[src/rtl/chip8_pkg.sv]
// Shared types for the chip8 memory subsystem: arbiter FSM states and requester ids.
package chip8_pkg;

  typedef enum logic [1:0] {
    IDLE      = 2'd0,
    ISSUE     = 2'd1,
    READ_WAIT = 2'd2
  } arb_state_e;

  typedef enum logic {
    REQ_CPU = 1'b0,
    REQ_DMA = 1'b1
  } req_id_e;

endpackage

[src/rtl/mem_arbiter.sv]
// Two-requester (cpu/dma) arbiter in front of a memory with a 1-cycle synchronous read port.
// Define MEM_ARB_ROUND_ROBIN_EN for round-robin arbitration; default is cpu priority with a dma starvation guard.
module mem_arbiter
  import chip8_pkg::*;
#(
  parameter int unsigned ADDR_W       = 12,
  parameter int unsigned DATA_W       = 8,
  parameter int unsigned STARVE_LIMIT = 4
) (
  input  logic              fpga_clk,
  input  logic              rst_in,
  input  logic              cpu_req,
  input  logic              cpu_we,
  input  logic [ADDR_W-1:0] cpu_addr,
  input  logic [DATA_W-1:0] cpu_wdata,
  output logic              cpu_ack,
  output logic              cpu_rvalid,
  input  logic              dma_req,
  input  logic              dma_we,
  input  logic [ADDR_W-1:0] dma_addr,
  input  logic [DATA_W-1:0] dma_wdata,
  output logic              dma_ack,
  output logic              dma_rvalid,
  output logic [DATA_W-1:0] rdata,
  output logic              mem_wr_go,
  output logic [ADDR_W-1:0] mem_wr_addr,
  output logic [DATA_W-1:0] mem_wr_data,
  output logic [ADDR_W-1:0] mem_rd_addr,
  input  logic [DATA_W-1:0] mem_rd_data
);

  arb_state_e        state;
  arb_state_e        state_next;
  req_id_e           grant_id;
  req_id_e           cap_id;
  logic              cap_we;
  logic [ADDR_W-1:0] cap_addr;
  logic [DATA_W-1:0] cap_wdata;
  logic              any_req;
  logic              arb_go;

  assign any_req = cpu_req | dma_req;
  assign arb_go  = (state == IDLE) && any_req;

`ifdef MEM_ARB_ROUND_ROBIN_EN
  req_id_e last_id;

  // On contention the requester not served last wins; a lone requester always wins.
  always_comb begin
    grant_id = REQ_CPU;
    if (cpu_req && dma_req) begin
      grant_id = (last_id == REQ_CPU) ? REQ_DMA : REQ_CPU;
    end else if (dma_req) begin
      grant_id = REQ_DMA;
    end
  end

  // Reset to dma so the first contended grant goes to cpu.
  always_ff @(posedge fpga_clk or posedge rst_in) begin
    if (rst_in) begin
      last_id <= REQ_DMA;
    end else if (arb_go) begin
      last_id <= grant_id;
    end
  end
`else
  localparam int unsigned CNT_W = $clog2(STARVE_LIMIT + 2);

  logic [CNT_W-1:0] starve_cnt;
  logic             starved;

  assign starved = (starve_cnt >= CNT_W'(STARVE_LIMIT));

  always_comb begin
    grant_id = REQ_CPU;
    if (dma_req && (!cpu_req || starved)) begin
      grant_id = REQ_DMA;
    end
  end

  // Counts arbitrations dma lost while requesting; saturates at the limit until dma is served.
  always_ff @(posedge fpga_clk or posedge rst_in) begin
    if (rst_in) begin
      starve_cnt <= '0;
    end else if (arb_go) begin
      if (grant_id == REQ_DMA) begin
        starve_cnt <= '0;
      end else if (dma_req && !starved) begin
        starve_cnt <= starve_cnt + CNT_W'(1);
      end
    end
  end
`endif

  always_ff @(posedge fpga_clk or posedge rst_in) begin
    if (rst_in) begin
      cap_id    <= REQ_CPU;
      cap_we    <= 1'b0;
      cap_addr  <= '0;
      cap_wdata <= '0;
    end else if (arb_go) begin
      cap_id <= grant_id;
      if (grant_id == REQ_DMA) begin
        cap_we    <= dma_we;
        cap_addr  <= dma_addr;
        cap_wdata <= dma_wdata;
      end else begin
        cap_we    <= cpu_we;
        cap_addr  <= cpu_addr;
        cap_wdata <= cpu_wdata;
      end
    end
  end

  always_ff @(posedge fpga_clk or posedge rst_in) begin
    if (rst_in) begin
      state <= IDLE;
    end else begin
      state <= state_next;
    end
  end

  // Outputs decode purely from state and captured values, so reset clears them immediately.
  always_comb begin
    state_next  = state;
    cpu_ack     = 1'b0;
    dma_ack     = 1'b0;
    cpu_rvalid  = 1'b0;
    dma_rvalid  = 1'b0;
    rdata       = '0;
    mem_wr_go   = 1'b0;
    mem_wr_addr = '0;
    mem_wr_data = '0;
    mem_rd_addr = '0;
    unique case (state)
      IDLE: begin
        if (any_req) begin
          state_next = ISSUE;
        end
      end
      ISSUE: begin
        cpu_ack     = (cap_id == REQ_CPU);
        dma_ack     = (cap_id == REQ_DMA);
        mem_rd_addr = cap_addr;
        mem_wr_addr = cap_addr;
        if (cap_we) begin
          mem_wr_go   = 1'b1;
          mem_wr_data = cap_wdata;
          state_next  = IDLE;
        end else begin
          state_next  = READ_WAIT;
        end
      end
      READ_WAIT: begin
        cpu_rvalid = (cap_id == REQ_CPU);
        dma_rvalid = (cap_id == REQ_DMA);
        rdata      = mem_rd_data;
        state_next = IDLE;
      end
      default: begin
        state_next = IDLE;
      end
    endcase
  end

endmodule

[config.mk]
export PLATFORM = ihp-sg13g2
export DESIGN_NAME = mem_arbiter
export DESIGN_NICKNAME = d
export VERILOG_FILES = /design/src/rtl/chip8_pkg.sv /design/src/rtl/mem_arbiter.sv
export SDC_FILE = /design/constraint.sdc
export NUM_CORES = 1
export LEC_CHECK = 0
export ABC_AREA = 1
export BUFFER_PORTS_ARGS = -buffer_cell sg13g2_buf_2
export CAP_MARGIN = 0
export CORE_MARGIN = 20
export CORE_UTILIZATION = 44
export CTS_BUF_LIST = sg13g2_buf_2 sg13g2_buf_4 sg13g2_buf_8
export DETAILED_ROUTE_END_ITERATION = 7
export PLACE_DENSITY_LB_ADDON = 0.3
export SLEW_MARGIN = 20
export SYNTH_ARGS = -nofsm -noshare
export SYNTH_HDL_FRONTEND = slang
export SYNTH_SLANG_ARGS = --single-unit
[constraint.sdc]
create_clock -name fpga_clk -period 1.15 [get_ports fpga_clk]
set_input_delay 0 -clock fpga_clk [delete_from_list [all_inputs] [get_ports fpga_clk]]
set_output_delay 0 -clock fpga_clk [all_outputs]
set_load 0.05 [all_outputs]
[ihp-sg13g2_excerpts/config.mk]
# Excerpt of ihp-sg13g2/config.mk
# The design's config.mk overrides what is set with ?=.
export DONT_USE_CELLS += \
sg13g2_lgcp_1 \
sg13g2_sighold \
sg13g2_slgcp_1 \
sg13g2_dfrbp_2
export IO_PLACER_V ?= Metal2
export IO_PLACER_H ?= Metal3
export CORE_MARGIN ?= 17.5
export PLACE_DENSITY ?= 0.65
export MIN_ROUTING_LAYER    ?= Metal2
export MAX_ROUTING_LAYER    ?= Metal5
[ihp-sg13g2_excerpts/tech.lef]
# Excerpt of ihp-sg13g2/lef/sg13g2_tech.lef
LAYER Metal2
  TYPE ROUTING ;
  DIRECTION VERTICAL ;
  PITCH 0.48 ;
  WIDTH 0.20 ;
END Metal2
LAYER Metal3
  TYPE ROUTING ;
  DIRECTION HORIZONTAL ;
  PITCH 0.42 ;
  WIDTH 0.20 ;
END Metal3
LAYER Metal4
  TYPE ROUTING ;
  DIRECTION VERTICAL ;
  PITCH 0.48 ;
  WIDTH 0.20 ;
END Metal4
LAYER Metal5
  TYPE ROUTING ;
  DIRECTION HORIZONTAL ;
  PITCH 0.42 ;
  WIDTH 0.20 ;
END Metal5
# Excerpt of ihp-sg13g2/lef/sg13g2_stdcell.lef
SITE CoreSite
  CLASS CORE ;
  SIZE 0.48 BY 3.78 ;
END CoreSite
[ihp-sg13g2_excerpts/setRC.tcl]
# Excerpt of ihp-sg13g2/setRC.tcl
# Resistance in kohm and capacitance in pF, per um of wire. Final timing uses extracted values instead.
set_layer_rc -layer Metal2 -resistance 2.53519E-03 -capacitance 1.69121E-04
set_layer_rc -layer Metal3 -resistance 1.54329E-03 -capacitance 1.82832E-04
set_layer_rc -layer Metal4 -resistance 6.31424E-04 -capacitance 1.66454E-04
set_layer_rc -layer Metal5 -resistance 6.84051E-04 -capacitance 8.57431E-05
set_wire_rc -signal -resistance 2.07259E-03 -capacitance 1.73072E-04
set_wire_rc -clock -resistance 2.48603E-03 -capacitance 1.44812E-04
[ihp-sg13g2_excerpts/cells.lib]
/* An excerpt, not the whole library; the values are those that the flow read. Cells: for some kinds
   of gate, the type with the most instances after synthesis of the first run. It also covers part
   of the worst setup path after synthesis of the first run. Some of that path's arcs have their
   delay table, with only the index points near the path's slews and loads. Other cells, attributes
   and tables are omitted. */
/* ihp-sg13g2/lib/sg13g2_stdcell_typ_1p20V_25C.lib */
library (sg13g2_stdcell_typ_1p20V_25C) {
  delay_model : table_lookup;
  capacitive_load_unit (1,pf);
  leakage_power_unit : "1pW";
  time_unit : "1ns";
  voltage_unit : "1V";
  input_threshold_pct_fall : 50;
  input_threshold_pct_rise : 50;
  nom_temperature : 25;
  nom_voltage : 1.2;
  output_threshold_pct_fall : 50;
  output_threshold_pct_rise : 50;
  slew_lower_threshold_pct_fall : 20;
  slew_lower_threshold_pct_rise : 20;
  slew_upper_threshold_pct_fall : 80;
  slew_upper_threshold_pct_rise : 80;
  operating_conditions (sg13g2_stdcell_typ_1p20V_25C) {
    process : 1;
    temperature : 25;
    voltage : 1.2;
  }
  lu_table_template (TIMING_DELAY_7x7ds1) {
    variable_1 : input_net_transition;
    variable_2 : total_output_net_capacitance;
  }
  cell (sg13g2_buf_1) {
    area : 7.2576;
    cell_leakage_power : 110.317;
    pin (X) {
      direction : "output";
      function : "A";
      timing () {
        related_pin : "A";
        timing_sense : positive_unate;
        timing_type : combinational;
        cell_rise (TIMING_DELAY_7x7ds1) {
          index_1 ("0.3294, 0.6408");
          index_2 ("0.0234, 0.039, 0.0648, 0.108");
          values ( \
            "0.202704, 0.246186, 0.317797, 0.437829", \
            "0.249008, 0.292117, 0.363637, 0.483223" \
          );
        }
        cell_fall (TIMING_DELAY_7x7ds1) {
          index_1 ("0.0186, 0.0966");
          index_2 ("0.0234, 0.039");
          values ( \
            "0.107891, 0.142774", \
            "0.142136, 0.177085" \
          );
        }
      }
    }
    pin (A) {
      direction : "input";
      capacitance : 0.00226339;
    }
  }
  cell (sg13g2_dfrbpq_1) {
    area : 48.9888;
    cell_leakage_power : 510.516;
    pin (Q) {
      direction : "output";
      function : "IQ";
      timing () {
        related_pin : "CLK";
        timing_sense : non_unate;
        timing_type : rising_edge;
        cell_rise (TIMING_DELAY_7x7ds1) {
          index_1 ("0.0186, 0.0966, 0.174");
          index_2 ("0.001, 0.0234");
          values ( \
            "0.156312, 0.221556", \
            "0.193883, 0.259702", \
            "0.219552, 0.28525" \
          );
        }
      }
    }
    pin (CLK) {
      direction : "input";
      capacitance : 0.00276968;
    }
    pin (D) {
      direction : "input";
      capacitance : 0.00141962;
    }
    pin (RESET_B) {
      direction : "input";
      capacitance : 0.00508666;
    }
    ff (IQ,IQN) {
      clear : "RESET_B'";
      clocked_on : "CLK";
      next_state : "D";
    }
  }
  cell (sg13g2_inv_1) {
    area : 5.4432;
    cell_leakage_power : 63.0032;
    pin (Y) {
      direction : "output";
      function : "!(A)";
      timing () {
        related_pin : "A";
        timing_sense : negative_unate;
        timing_type : combinational;
        cell_fall (TIMING_DELAY_7x7ds1) {
          index_1 ("0.0186, 0.0966, 0.174");
          index_2 ("0.001, 0.0234, 0.039");
          values ( \
            "0.0198838, 0.0721482, 0.106608", \
            "0.0396842, 0.11785, 0.155482", \
            "0.0504068, 0.151895, 0.196172" \
          );
        }
      }
    }
    pin (A) {
      direction : "input";
      capacitance : 0.00286745;
    }
  }
  cell (sg13g2_nand2_1) {
    area : 7.2576;
    cell_leakage_power : 81.2456;
    pin (Y) {
      direction : "output";
      function : "!(A*B)";
    }
    pin (A) {
      direction : "input";
      capacitance : 0.00288593;
    }
    pin (B) {
      direction : "input";
      capacitance : 0.00297812;
    }
  }
  cell (sg13g2_nor2_1) {
    area : 7.2576;
    pin (Y) {
      direction : "output";
      function : "!(A+B)";
      timing () {
        related_pin : "B";
        timing_sense : negative_unate;
        timing_type : combinational;
        cell_rise (TIMING_DELAY_7x7ds1) {
          index_1 ("0.0186, 0.0966");
          index_2 ("0.001, 0.0234, 0.039");
          values ( \
            "0.0354437, 0.167884, 0.257977", \
            "0.0583183, 0.203188, 0.293381" \
          );
        }
      }
    }
    pin (A) {
      direction : "input";
      capacitance : 0.00304068;
    }
    pin (B) {
      direction : "input";
      capacitance : 0.00291906;
    }
  }
  cell (sg13g2_nor2b_1) {
    area : 9.072;
    cell_leakage_power : 130.258;
    pin (Y) {
      direction : "output";
      function : "!(A+!B_N)";
      timing () {
        related_pin : "A";
        timing_sense : negative_unate;
        timing_type : combinational;
        cell_rise (TIMING_DELAY_7x7ds1) {
          index_1 ("0.0186, 0.0966");
          index_2 ("0.0234, 0.039, 0.0648");
          values ( \
            "0.168088, 0.258256, 0.406608", \
            "0.20336, 0.293643, 0.442558" \
          );
        }
      }
    }
    pin (A) {
      direction : "input";
      capacitance : 0.00292348;
    }
    pin (B_N) {
      direction : "input";
      capacitance : 0.00226593;
    }
  }
}
* Use of the excerpt's cells after synthesis of the first run
** Cells by type
- nand2_1 :: count 69, area 500.8 µm²
- inv_1 :: count 51, area 277.6 µm²
- nor2b_1 :: count 29, area 263.1 µm²
- dfrbpq_1 :: count 27, area 1322.7 µm²
- buf_1 :: count 16, area 116.1 µm²
- nor2_1 :: count 8, area 58.1 µm²
- other types (12) :: count 63, area 651.4 µm²
- total :: count 263, area 3189.7 µm²

* Worst setup path after synthesis of the first run, arc by arc
OpenSTA, ideal clock, no wires.
** Start of the path
- Path kind :: reg2out
- Launch clock arrival :: 0.0000 ns
** Arc by arc
- dfrbpq_1 :: arc CLK to Q, edges rise to rise, slew at the input 0.0000 ns, fanout 3, load 0.0144 pF, cell delay 0.1864 ns
- inv_1 :: arc A to Y, edges rise to fall, slew at the input 0.0687 ns, fanout 2, load 0.0057 pF, cell delay 0.0470 ns
- nor2_1 :: arc B to Y, edges fall to rise, slew at the input 0.0332 ns, fanout 2, load 0.0058 pF, cell delay 0.0689 ns
- inv_1 :: arc A to Y, edges rise to fall, slew at the input 0.0703 ns, fanout 6, load 0.0165 pF, cell delay 0.0810 ns
- buf_1 :: arc A to X, edges fall to fall, slew at the input 0.0644 ns, fanout 10, load 0.0285 pF, cell delay 0.1394 ns
- nor2b_1 :: arc A to Y, edges fall to rise, slew at the input 0.0952 ns, fanout 2, load 0.0523 pF, cell delay 0.3698 ns
- buf_1 :: arc A to X, edges rise to rise, slew at the input 0.4400 ns, fanout 1, load 0.0500 pF, cell delay 0.2930 ns
** End of the path
- Data arrival time :: 1.1854 ns
- Required time :: 1.1500 ns
- Setup slack :: -0.0354 ns

==> results of run 1 <==
## state kept, by name, summed over array words and instances, names as in the netlist
register / count
starve_cnt: 3
state: 2
cap_id: 1
cap_wdata: 8
cap_addr: 12
cap_we: 1
## tightest hold or removal path: cells and delay by family
family | cells | cell delay (ns)
AND/OR/NAND/NOR | 3 | 0.13
buffers and inverters | 2 | 0.09
## power by group through the flow
stage / clock network, uW / registers (uW) / logic, uW
after floorplan: 0 / 2040 / 1890
after CTS: 362 / 2070 / 2410
after detailed placement: 0 / 2080 / 2410
after global placement: 0 / 2080 / 2380
final: 348 / 2070 / 2530
after global routing: 394 / 2110 / 2720
## path summary, 6_finish.rpt
check	endpoint	slack, ns
setup / recovery	mem_wr_data[3]	0.14
hold / removal	cap_wdata[4]$_DFFE_PP0P_	0.04
setup reg to reg	cap_wdata[4]$_DFFE_PP0P_	0.17
hold reg to reg	state[1]$_DFFE_PP0P_	0.29
max in group asynchronous	cap_addr[8]$_DFFE_PP0P_	0.73
min in group asynchronous	cap_addr[2]$_DFFE_PP0P_	0.14
## metrics by stage
step / TNS, ns / utilization (%)
floorplan: -0.248 / -
global placement: 0 / 59.3
detailed placement: 0 / 59.3
CTS: 0 / 60.5
global route: 0 / 61.9
finish: 0 / 61.9
## layout by cell type, fill, tap and decap left out
| cell type | netlist | final |
|---|---|---|
| nor3_2 | 1 | 1 |
| nor2_2 | 1 | 2 |
| buf_1 | 16 | 19 |
| inv_1 | 51 | 51 |
| nor2_1 | 8 | 7 |
| inv_2 | 1 | 2 |
| nand2_2 | 2 | 2 |
| nor2b_2 | 1 | 4 |
| dfrbpq_1 | 27 | 27 |
| o21ai_1 | 3 | 3 |
| xor2_1 | 1 | 1 |
| buf_4 | 2 | 13 |
| buf_2 | 3 | 92 |
| nand2_1 | 69 | 69 |
| buf_8 | 3 | 2 |
| nand3_1 | 44 | 44 |
| nor2b_1 | 29 | 26 |
| xnor2_1 | 1 | 1 |
## cells by family after synthesis
kind of cell | count (synthesis)
AOI/OAI and AO/OA | 3
xor gates and xnor gates | 2
buffers and inverters | 76
DFF | 27
and+or+nand+nor | 155
## layer usage
metal | vias to the layer above | GRT usage (%)
Metal1 | 998 | -
Metal2 | 738 | 16.9
Metal3 | 12 | 10.7
Metal4 | 0 | 0
Metal5 | - | 0
## timing repair
item / CTS / global route
setup buffers: 0 / 1
gates resized for setup: 0 / 17
endpoints found under the setup margin: 0 / 20
## cell type report
| type | instances | area, um^2 | share of cell area, % |
|---|---|---|---|
| clock buffer | 5 | 72.6 | 1.74 |
| clock inverter | 1 | 5.44 | 0.130 |
| sequential | 27 | 1320 | 31.7 |
| multi-input combinational | 160 | 1350 | 32.4 |
| timing repair buffer | 121 | 1140 | 27.2 |
| inverter | 52 | 287 | 6.86 |
==> results.toml, run 1 <==
[setup_path]
crit_top_cell = "buf_2"
crit_arrival_ns = 1.01
crit_chain = "inv_1 -> nor2_2 -> nand2_1 -> buf_2 -> nor2b_1 -> buf_2"
r2r_start = "state[1]$_DFFE_PP0P_"
worst_path_max_delay_cell = "dfrbpq_1"
critical_path.endpoint_type = "output port"
cp-start-kind = "flop"
path_buf_inv = 3
reg2regPathDepth = 6
crit_cells = 6
path_class = "flop to output port"
cp-startpoint = "state[0]$_DFFE_PP0P_"
slowest_delay_ns = 0.22
cp.required_ns = 1.15
path_max_fanout = 8
cp_top_family = "buffers and inverters"

[clock_network]
holdBufCountCts = 0
cts.sinks = 27
htree_levels = 2
clock_latency_ns = 0.19
clk_pin_slew_ns = 0.05
cts_max_path_buffers = 2
cts_buffers = 5
cts_root_buffer = "buf_4"
cts_tree = "built"

[synthesis]
synth-simple-area-share_pct = 40.2
yosysTopAreaCellShare_pct = 41.5
synth_top_area_cell = "dfrbpq_1"
synth_xor_area_share_pct = 0.910
syn_inst = 263
synth_compound_area_share_pct = 0.853
ys_ff_latch = 27
ys_dominant_reg_cell = "dfrbpq_1"
synth_common_cells = "nand2_1 (69), inv_1 (51), nand3_1 (44)"
postSynthAreaPerCell_um2 = 12.1
synth_nets = 317
synthMuxAreaShare_pct = 0
synth_area_um2 = 3190
synth_area_leaders = "dfrbpq_1 (41%), nand2_1 (16%), nand3_1 (13%), inv_1 (8.7%), nor2b_1 (8.2%)"
synth.most_common_cell = "nand2_1"
synth_comb_area_leader = "simple AND/OR/NAND/NOR gates"
yosysUniqueCellTypes = 18
ys_warn_count = 1
yosysSeqAreaShare_pct = 41.5

[global_route]
antenna_found_initial = 0
grt_usage_pct = 6.71
grt_pass1_vias = 1919
grt_start_max_net_pins = 9
grt-ovfl-total = 0
grt_pass1_wl_mm = 11.8

[cells_and_area]
n_fill_cell = 379
num_antenna_cells = 0
fin_area_um2 = 4180
syn_to_final_growth_pct = 30.9
final_nets = 421
drive_above_1_share_pct = 32.2
final_cells = 366

[sta]
rsz0062_at_grt = "no"
setup_viol = 0
min_period_ns = 1.01
fmax_mhz = 986
fin_ws_ns = 0.136
finalHoldViolCount = 0
worst_hold_slack_ns = 0.0425
timing.slew.headroom_pct = 91.5
worst_pin_slew_ns = 0.214
drv_fanout = 0
slew_viol_final = 0
finClkSkew_ns = 0.00291
period_share_pct = 88.2

[pwr]
intPower_uw = 2990
power_uw = 4950
share_comb_of_total_power_pct = 51.1
seq_power_share_pct = 41.9
p_leak_uw = 0.185
max-vdd-ir-drop_mv = 19.4
sw_frac_of_total_pct = 39.6
power_density_nw_per_um2 = 1190
clkPwrFrac_pct = 7.0
p_switching_uw = 1960

[floorplan]
row_count = 21
die_height_um = 125
core-area_um2 = 6740
die_x_um = 125
tap_cells = 0
start_util_pct = 47.3
ioPinCount = 99
die-area_um2 = 15700

[drt]
wirelength_mm = 7.67
wl_metal3_mm = 3.38
dr.first_iter.drc_count = 79
metal2_length_mm = 4.26
ant_nets = 0
vias = 1748
routed.top_layer = "Metal4"
routedWlPerCell_um = 21.0
drt-pass1-iter-count = 4
dr_wl_metal4_um = 27
vias_per_cell = 4.78
drc_errors = 0

[placed_design]
gp_congestion = 0.576
hpwlAfterDp_mm = 6.56
placed_area_um2 = 4000
post-place-ws_ns = 0.200
port_buffers = 98
placedCellCount = 359

[hold_path]
whs_path_depth = 5
hold_start = "cpu_wdata[4]"
hold_path_class = "primary input to flop"

[outcome]
status = "completed"

[flow_run]
max_cap_viol_count = 0
Note: power is estimated with default switching activity, not from simulation.
==> run 2, diff against run 1 <==
- ABC_CLOCK_PERIOD_IN_PS: unset -> 1200
- CORE_ASPECT_RATIO: unset -> 1.25
- clock period: 1.15 -> 1.2 ns (I/O delays scaled with it)
==> results.toml, run 2 (same netlist as run 1, synthesis figures left out) <==
[setup_path]
path_class = "flop to output port"
path_max_fanout = 7
crit_arrival_ns = 1.08
cp.required_ns = 1.20
cp-start-kind = "flop"
critical_path.endpoint_type = "output port"
path_buf_inv = 4
r2r_start = "state[1]$_DFFE_PP0P_"
worst_path_max_delay_cell = "dfrbpq_1"
cp_top_family = "buffers and inverters"
crit_chain = "inv_1 -> nor2_1 -> inv_1 -> buf_2 -> nor2b_1 -> buf_2"
reg2regPathDepth = 5
reg2reg_to = "cap_wdata[0]$_DFFE_PP0P_"
slowest_delay_ns = 0.22
rrSetupSlack_ns = 0.24

[floorplan]
die-area_um2 = 15700
die_x_um = 116
die_height_um = 135
start_util_pct = 46.4
ioPinCount = 99
row_count = 24
tap_cells = 0
core-area_um2 = 6880

[sta]
slew_viol_final = 0
final.setup.tns_ns = 0
fin_ws_ns = 0.116
fmax_mhz = 922
period_share_pct = 90.3
rsz0062_at_grt = "no"
drv_fanout = 0
setup_viol = 0
finClkSkew_ns = 0.00426
timing.slew.headroom_pct = 90.4
finalHoldViolCount = 0
worst_pin_slew_ns = 0.240
min_period_ns = 1.08

[drt]
vias_per_cell = 4.99
drc_errors = 0
wirelength_mm = 7.82
vias = 1825
dr.first_iter.drc_count = 79
routedWlPerCell_um = 21.4
drt-pass1-iter-count = 4
ant_nets = 0

[clock_network]
cts_tree = "built"
clk_pin_slew_ns = 0.05
cts_max_path_buffers = 2
cts_setup_buffers = 0
clock_latency_ns = 0.20
cts_buffers = 5
htree_levels = 2
holdBufCountCts = 0
cts_root_buffer = "buf_4"
cts_resized = 0
cts.sinks = 27

[hold_path]
whs_path_depth = 5
hold_path_class = "primary input to flop"
hold_start = "cpu_wdata[4]"
hold_path_end = "cap_wdata[4]$_DFFE_PP0P_"

[placed_design]
hpwlAfterDp_mm = 6.74
post-place-ws_ns = 0.260
placedCellCount = 360
placed_area_um2 = 4000
gp_congestion = 0.551
port_buffers = 98

[cells_and_area]
largest-register = "cap_addr"
final_cells = 366
final_common_cell = "buf_2"
layout_common_cells = "buf_2 (97), nand2_1 (69), inv_1 (52)"
largest_reg_flops = 12
drive_above_1_share_pct = 30.3
fin_area_um2 = 4100
reg_top3 = "cap_addr: 12 flops, cap_wdata: 8 flops, starve_cnt: 3 flops"
syn_to_final_growth_pct = 28.4
num_antenna_cells = 0
final_nets = 421

[global_route]
grt_usage_pct = 6.82
grt_pass1_wl_mm = 11.6
antenna_found_initial = 0
grt-ovfl-total = 0
grt_start_max_net_pins = 9
grt_pass1_vias = 1823

[pwr]
p_leak_uw = 0.193
max-vdd-ir-drop_mv = 8.05
power_density_nw_per_um2 = 1130

[flow_run]
max_cap_viol_count = 0

[outcome]
status = "completed"
## run 2: changes by cell type in the layout (fill, tap and decap cells not counted)
| cell | previous run | this run |
|---|---|---|
| buf_1 | 19 | 22 |
| buf_2 | 92 | 97 |
| buf_4 | 13 | 7 |
| buf_8 | 2 | 0 |
| inv_1 | 51 | 52 |
| inv_2 | 2 | 1 |
| nor2_1 | 7 | 8 |
| nor2_2 | 2 | 1 |
| nor2b_1 | 26 | 28 |
| nor2b_2 | 4 | 2 |
## run 2: metal layers
layer / wire length, um / global-route usage, % / part of all wire (%)
Metal5: 0 / 0 / 0
Metal3: 3030 / 9.65 / 39
Metal2: 4670 / 19.0 / 60
Metal4: 126 / 0 / 1.6
## run 2: worst max-delay path by stage
stage                          from                  endpoint  depth (start not counted)  slack, ns
4_1_cts        state[0]$_DFFE_PP0P_            mem_rd_addr[7]                          6       0.04
5_1_grt        state[0]$_DFFE_PP0P_            mem_rd_addr[1]                          6       0.01
2_1_floorplan  state[0]$_DFFE_PP0P_           mem_wr_addr[10]                          6       0.01
3_5_place_dp   state[0]$_DFFE_PP0P_            mem_rd_addr[7]                          6       0.26
6_report       state[0]$_DFFE_PP0P_            mem_rd_addr[5]                          6       0.12
3_3_place_gp   state[1]$_DFFE_PP0P_  cap_wdata[0]$_DFFE_PP0P_                          5       0.29
## run 2: cell type report
| cell class | count | area (um^2) |
|---|---|---|
| Multi-Input combinational cell | 160 | 1340 |
| Clock buffer | 5 | 72.6 |
| Clock inverter | 1 | 5.44 |
| Sequential cell | 27 | 1320 |
| Inverter | 52 | 285 |
| Timing Repair Buffer | 121 | 1070 |
| Fill cell | 408 | 2780 |
## run 2: per-stage QoR
step           total power [uW]  hold WS [ns]  utilization [%]
3_3_place_gp               4280         0.242             58.2
6_report                   4650        0.0433             59.5
3_5_place_dp               4320         0.244             58.2
5_1_grt                    4900        0.0418             59.5
4_1_cts                    4670        0.0366             59.3
2_1_floorplan              3770         0.164                -
## run 2: worst register-to-register path, stage delays in order, from the launching register on
cell      delay, ns
dfrbpq_1       0.22
nor2_2         0.06
nor2b_2        0.19
buf_1          0.18
nand3_1        0.15
nand2_1        0.05
## run 2: power breakdown
| group | switching, uW | internal, uW | total [uW] |
|---|---|---|---|
| Sequential | 158 | 1830 | 1990 |
| Clock | 184 | 157 | 340 |
| Combinational | 1530 | 785 | 2320 |
==> run 3, diff against run 2 <==
- CORE_UTILIZATION: 44 -> 35
==> results.toml, run 3 (same netlist as run 1, synthesis figures left out) <==
[clock_network]
cts.sinks = 27
clock_latency_ns = 0.20
cts_root_buffer = "buf_4"
htree_levels = 2
clk_pin_slew_ns = 0.05
cts_buffers = 5
cts_tree = "built"
cts_max_path_buffers = 2

[cells_and_area]
syn_to_final_growth_pct = 28.5
n_fill_cell = 568
layout_common_cells = "buf_2 (97), nand2_1 (69), inv_1 (51)"
largest-register = "cap_addr"
final_cells = 365
reg_top3 = "cap_addr: 12 flops, cap_wdata: 8 flops, starve_cnt: 3 flops"
final_common_cell = "buf_2"
drive_above_1_share_pct = 31.0
largest_reg_flops = 12
regArea_um2 = 1320
fin_area_um2 = 4100
final_nets = 420
multi_input_area_um2 = 1340
utilization_pct = 47.3
num_antenna_cells = 0

[drt]
vias = 1743
dr_wl_metal4_um = 120
metal2_length_mm = 5.09
drt-pass1-iter-count = 4
wl_metal3_mm = 2.92
drc_errors = 0
vias_per_cell = 4.78
dr.first_iter.drc_count = 68
ant_nets = 0
wirelength_mm = 8.13
routedWlPerCell_um = 22.3

[sta]
timing.slew.headroom_pct = 90.8
rsz0062_at_grt = "yes"
final.setup.tns_ns = 0
period_share_pct = 91.5
drv_fanout = 0
finalHoldViolCount = 0
finClkSkew_ns = 0.00747
fmax_mhz = 911
setup_viol = 0
worst_pin_slew_ns = 0.230
min_period_ns = 1.10
slew_viol_final = 0

[pwr]
clkPwrFrac_pct = 7.3
power_density_nw_per_um2 = 1130
max-vdd-ir-drop_mv = 9.09
intPower_uw = 2770
power_uw = 4650
p_leak_uw = 0.301
seq_power_share_pct = 42.5
share_comb_of_total_power_pct = 50.2
sw_frac_of_total_pct = 40.3
p_switching_uw = 1870

[global_route]
grt_pass1_wl_mm = 11.9
grt_pass1_vias = 1803
grt-ovfl-total = 0
grt_start_max_net_pins = 9
grt_usage_pct = 5.91
antenna_found_initial = 0

[setup_path]
cp.required_ns = 1.20
path_max_fanout = 8
reg2regPathDepth = 5
crit_arrival_ns = 1.10
critical_path.endpoint_type = "output port"
path_class = "flop to output port"
cp-start-kind = "flop"

[hold_path]
hold_path_class = "primary input to flop"
whs_path_depth = 5

[placed_design]
placedCellCount = 359
placed_area_um2 = 4000
port_buffers = 98
gp_congestion = 0.530
hpwlAfterDp_mm = 6.91

[floorplan]
die_height_um = 147
tap_cells = 0
die_x_um = 125
die-area_um2 = 18400
core-area_um2 = 8670
start_util_pct = 36.8
ioPinCount = 99
row_count = 27

[flow_run]
max_cap_viol_count = 0

[outcome]
status = "completed"
## run 3: changes by cell type in the layout (fill, tap and decap cells not counted)
cell / previous run / this run
inv_1: 52 / 51
inv_2: 1 / 2
buf_4: 7 / 8
buf_1: 22 / 20
## run 3: layout make-up
type / count / share of cell area, %
Multi-Input combinational cell: 160 / 32.8
Sequential cell: 27 / 32.3
Inverter: 52 / 6.99
Clock inverter: 1 / 0.133
Timing Repair Buffer: 120 / 26.1
Clock buffer: 5 / 1.77
## run 3: metal layers
| metal | vias up | share of wire, % | global-route usage, % |
|---|---|---|---|
| Metal5 | - | 0 | 0 |
| Metal4 | 0 | 1.5 | 0.127 |
| Metal3 | 20 | 36 | 7.72 |
| Metal2 | 724 | 63 | 17.0 |
| Metal1 | 999 | - | - |
## run 3: path summary, 6_finish.rpt
path                                 startpoint                  endpoint  slack, ns
min                                 cpu_addr[3]   cap_addr[3]$_DFFE_PP0P_       0.04
min reg2reg                  cap_we$_DFFE_PP0P_      state[1]$_DFFE_PP0P_       0.28
max                        state[0]$_DFFE_PP0P_            mem_wr_addr[6]       0.10
max in group asynchronous                rst_in  cap_wdata[2]$_DFFE_PP0P_       0.74
max reg2reg                state[1]$_DFFE_PP0P_   cap_addr[1]$_DFFE_PP0P_       0.23
min in group asynchronous                rst_in   cap_addr[3]$_DFFE_PP0P_       0.16
## run 3: power groups by stage
stage / clock, uW / sequential [uW] / combinational (uW)
global route: 388 / 2000 / 2510
detailed placement: 0 / 1990 / 2330
global placement: 0 / 1990 / 2300
floorplan: 0 / 1960 / 1810
CTS: 354 / 1980 / 2340
finish: 340 / 1980 / 2330
## run 3: stage by stage
step	hold slack, ns	setup WS, ns
floorplan	0.164	0.0146
global placement	0.244	0.252
detailed placement	0.242	0.253
CTS	0.0315	0.0513
global route	0.0416	-0.0221
finish	0.0440	0.102
## run 3: worst max-delay path: stages (launching register included)
cell and delay, ns:
dfrbpq_1 0.22, inv_1 0.06, nor2_1 0.10, inv_2 0.10, buf_2 0.14, nor2b_1 0.11, buf_2 0.18
## run 3: timing repair
| action | 4_1_cts | 5_1_grt |
|---|---|---|
| setup buffers | 0 | 0 |
| resized for setup | 0 | 5 |
| hold buffers | 0 | 0 |
| setup endpoints to repair | 0 | 10 |
| endpoints found under the hold margin | 0 | 0 |
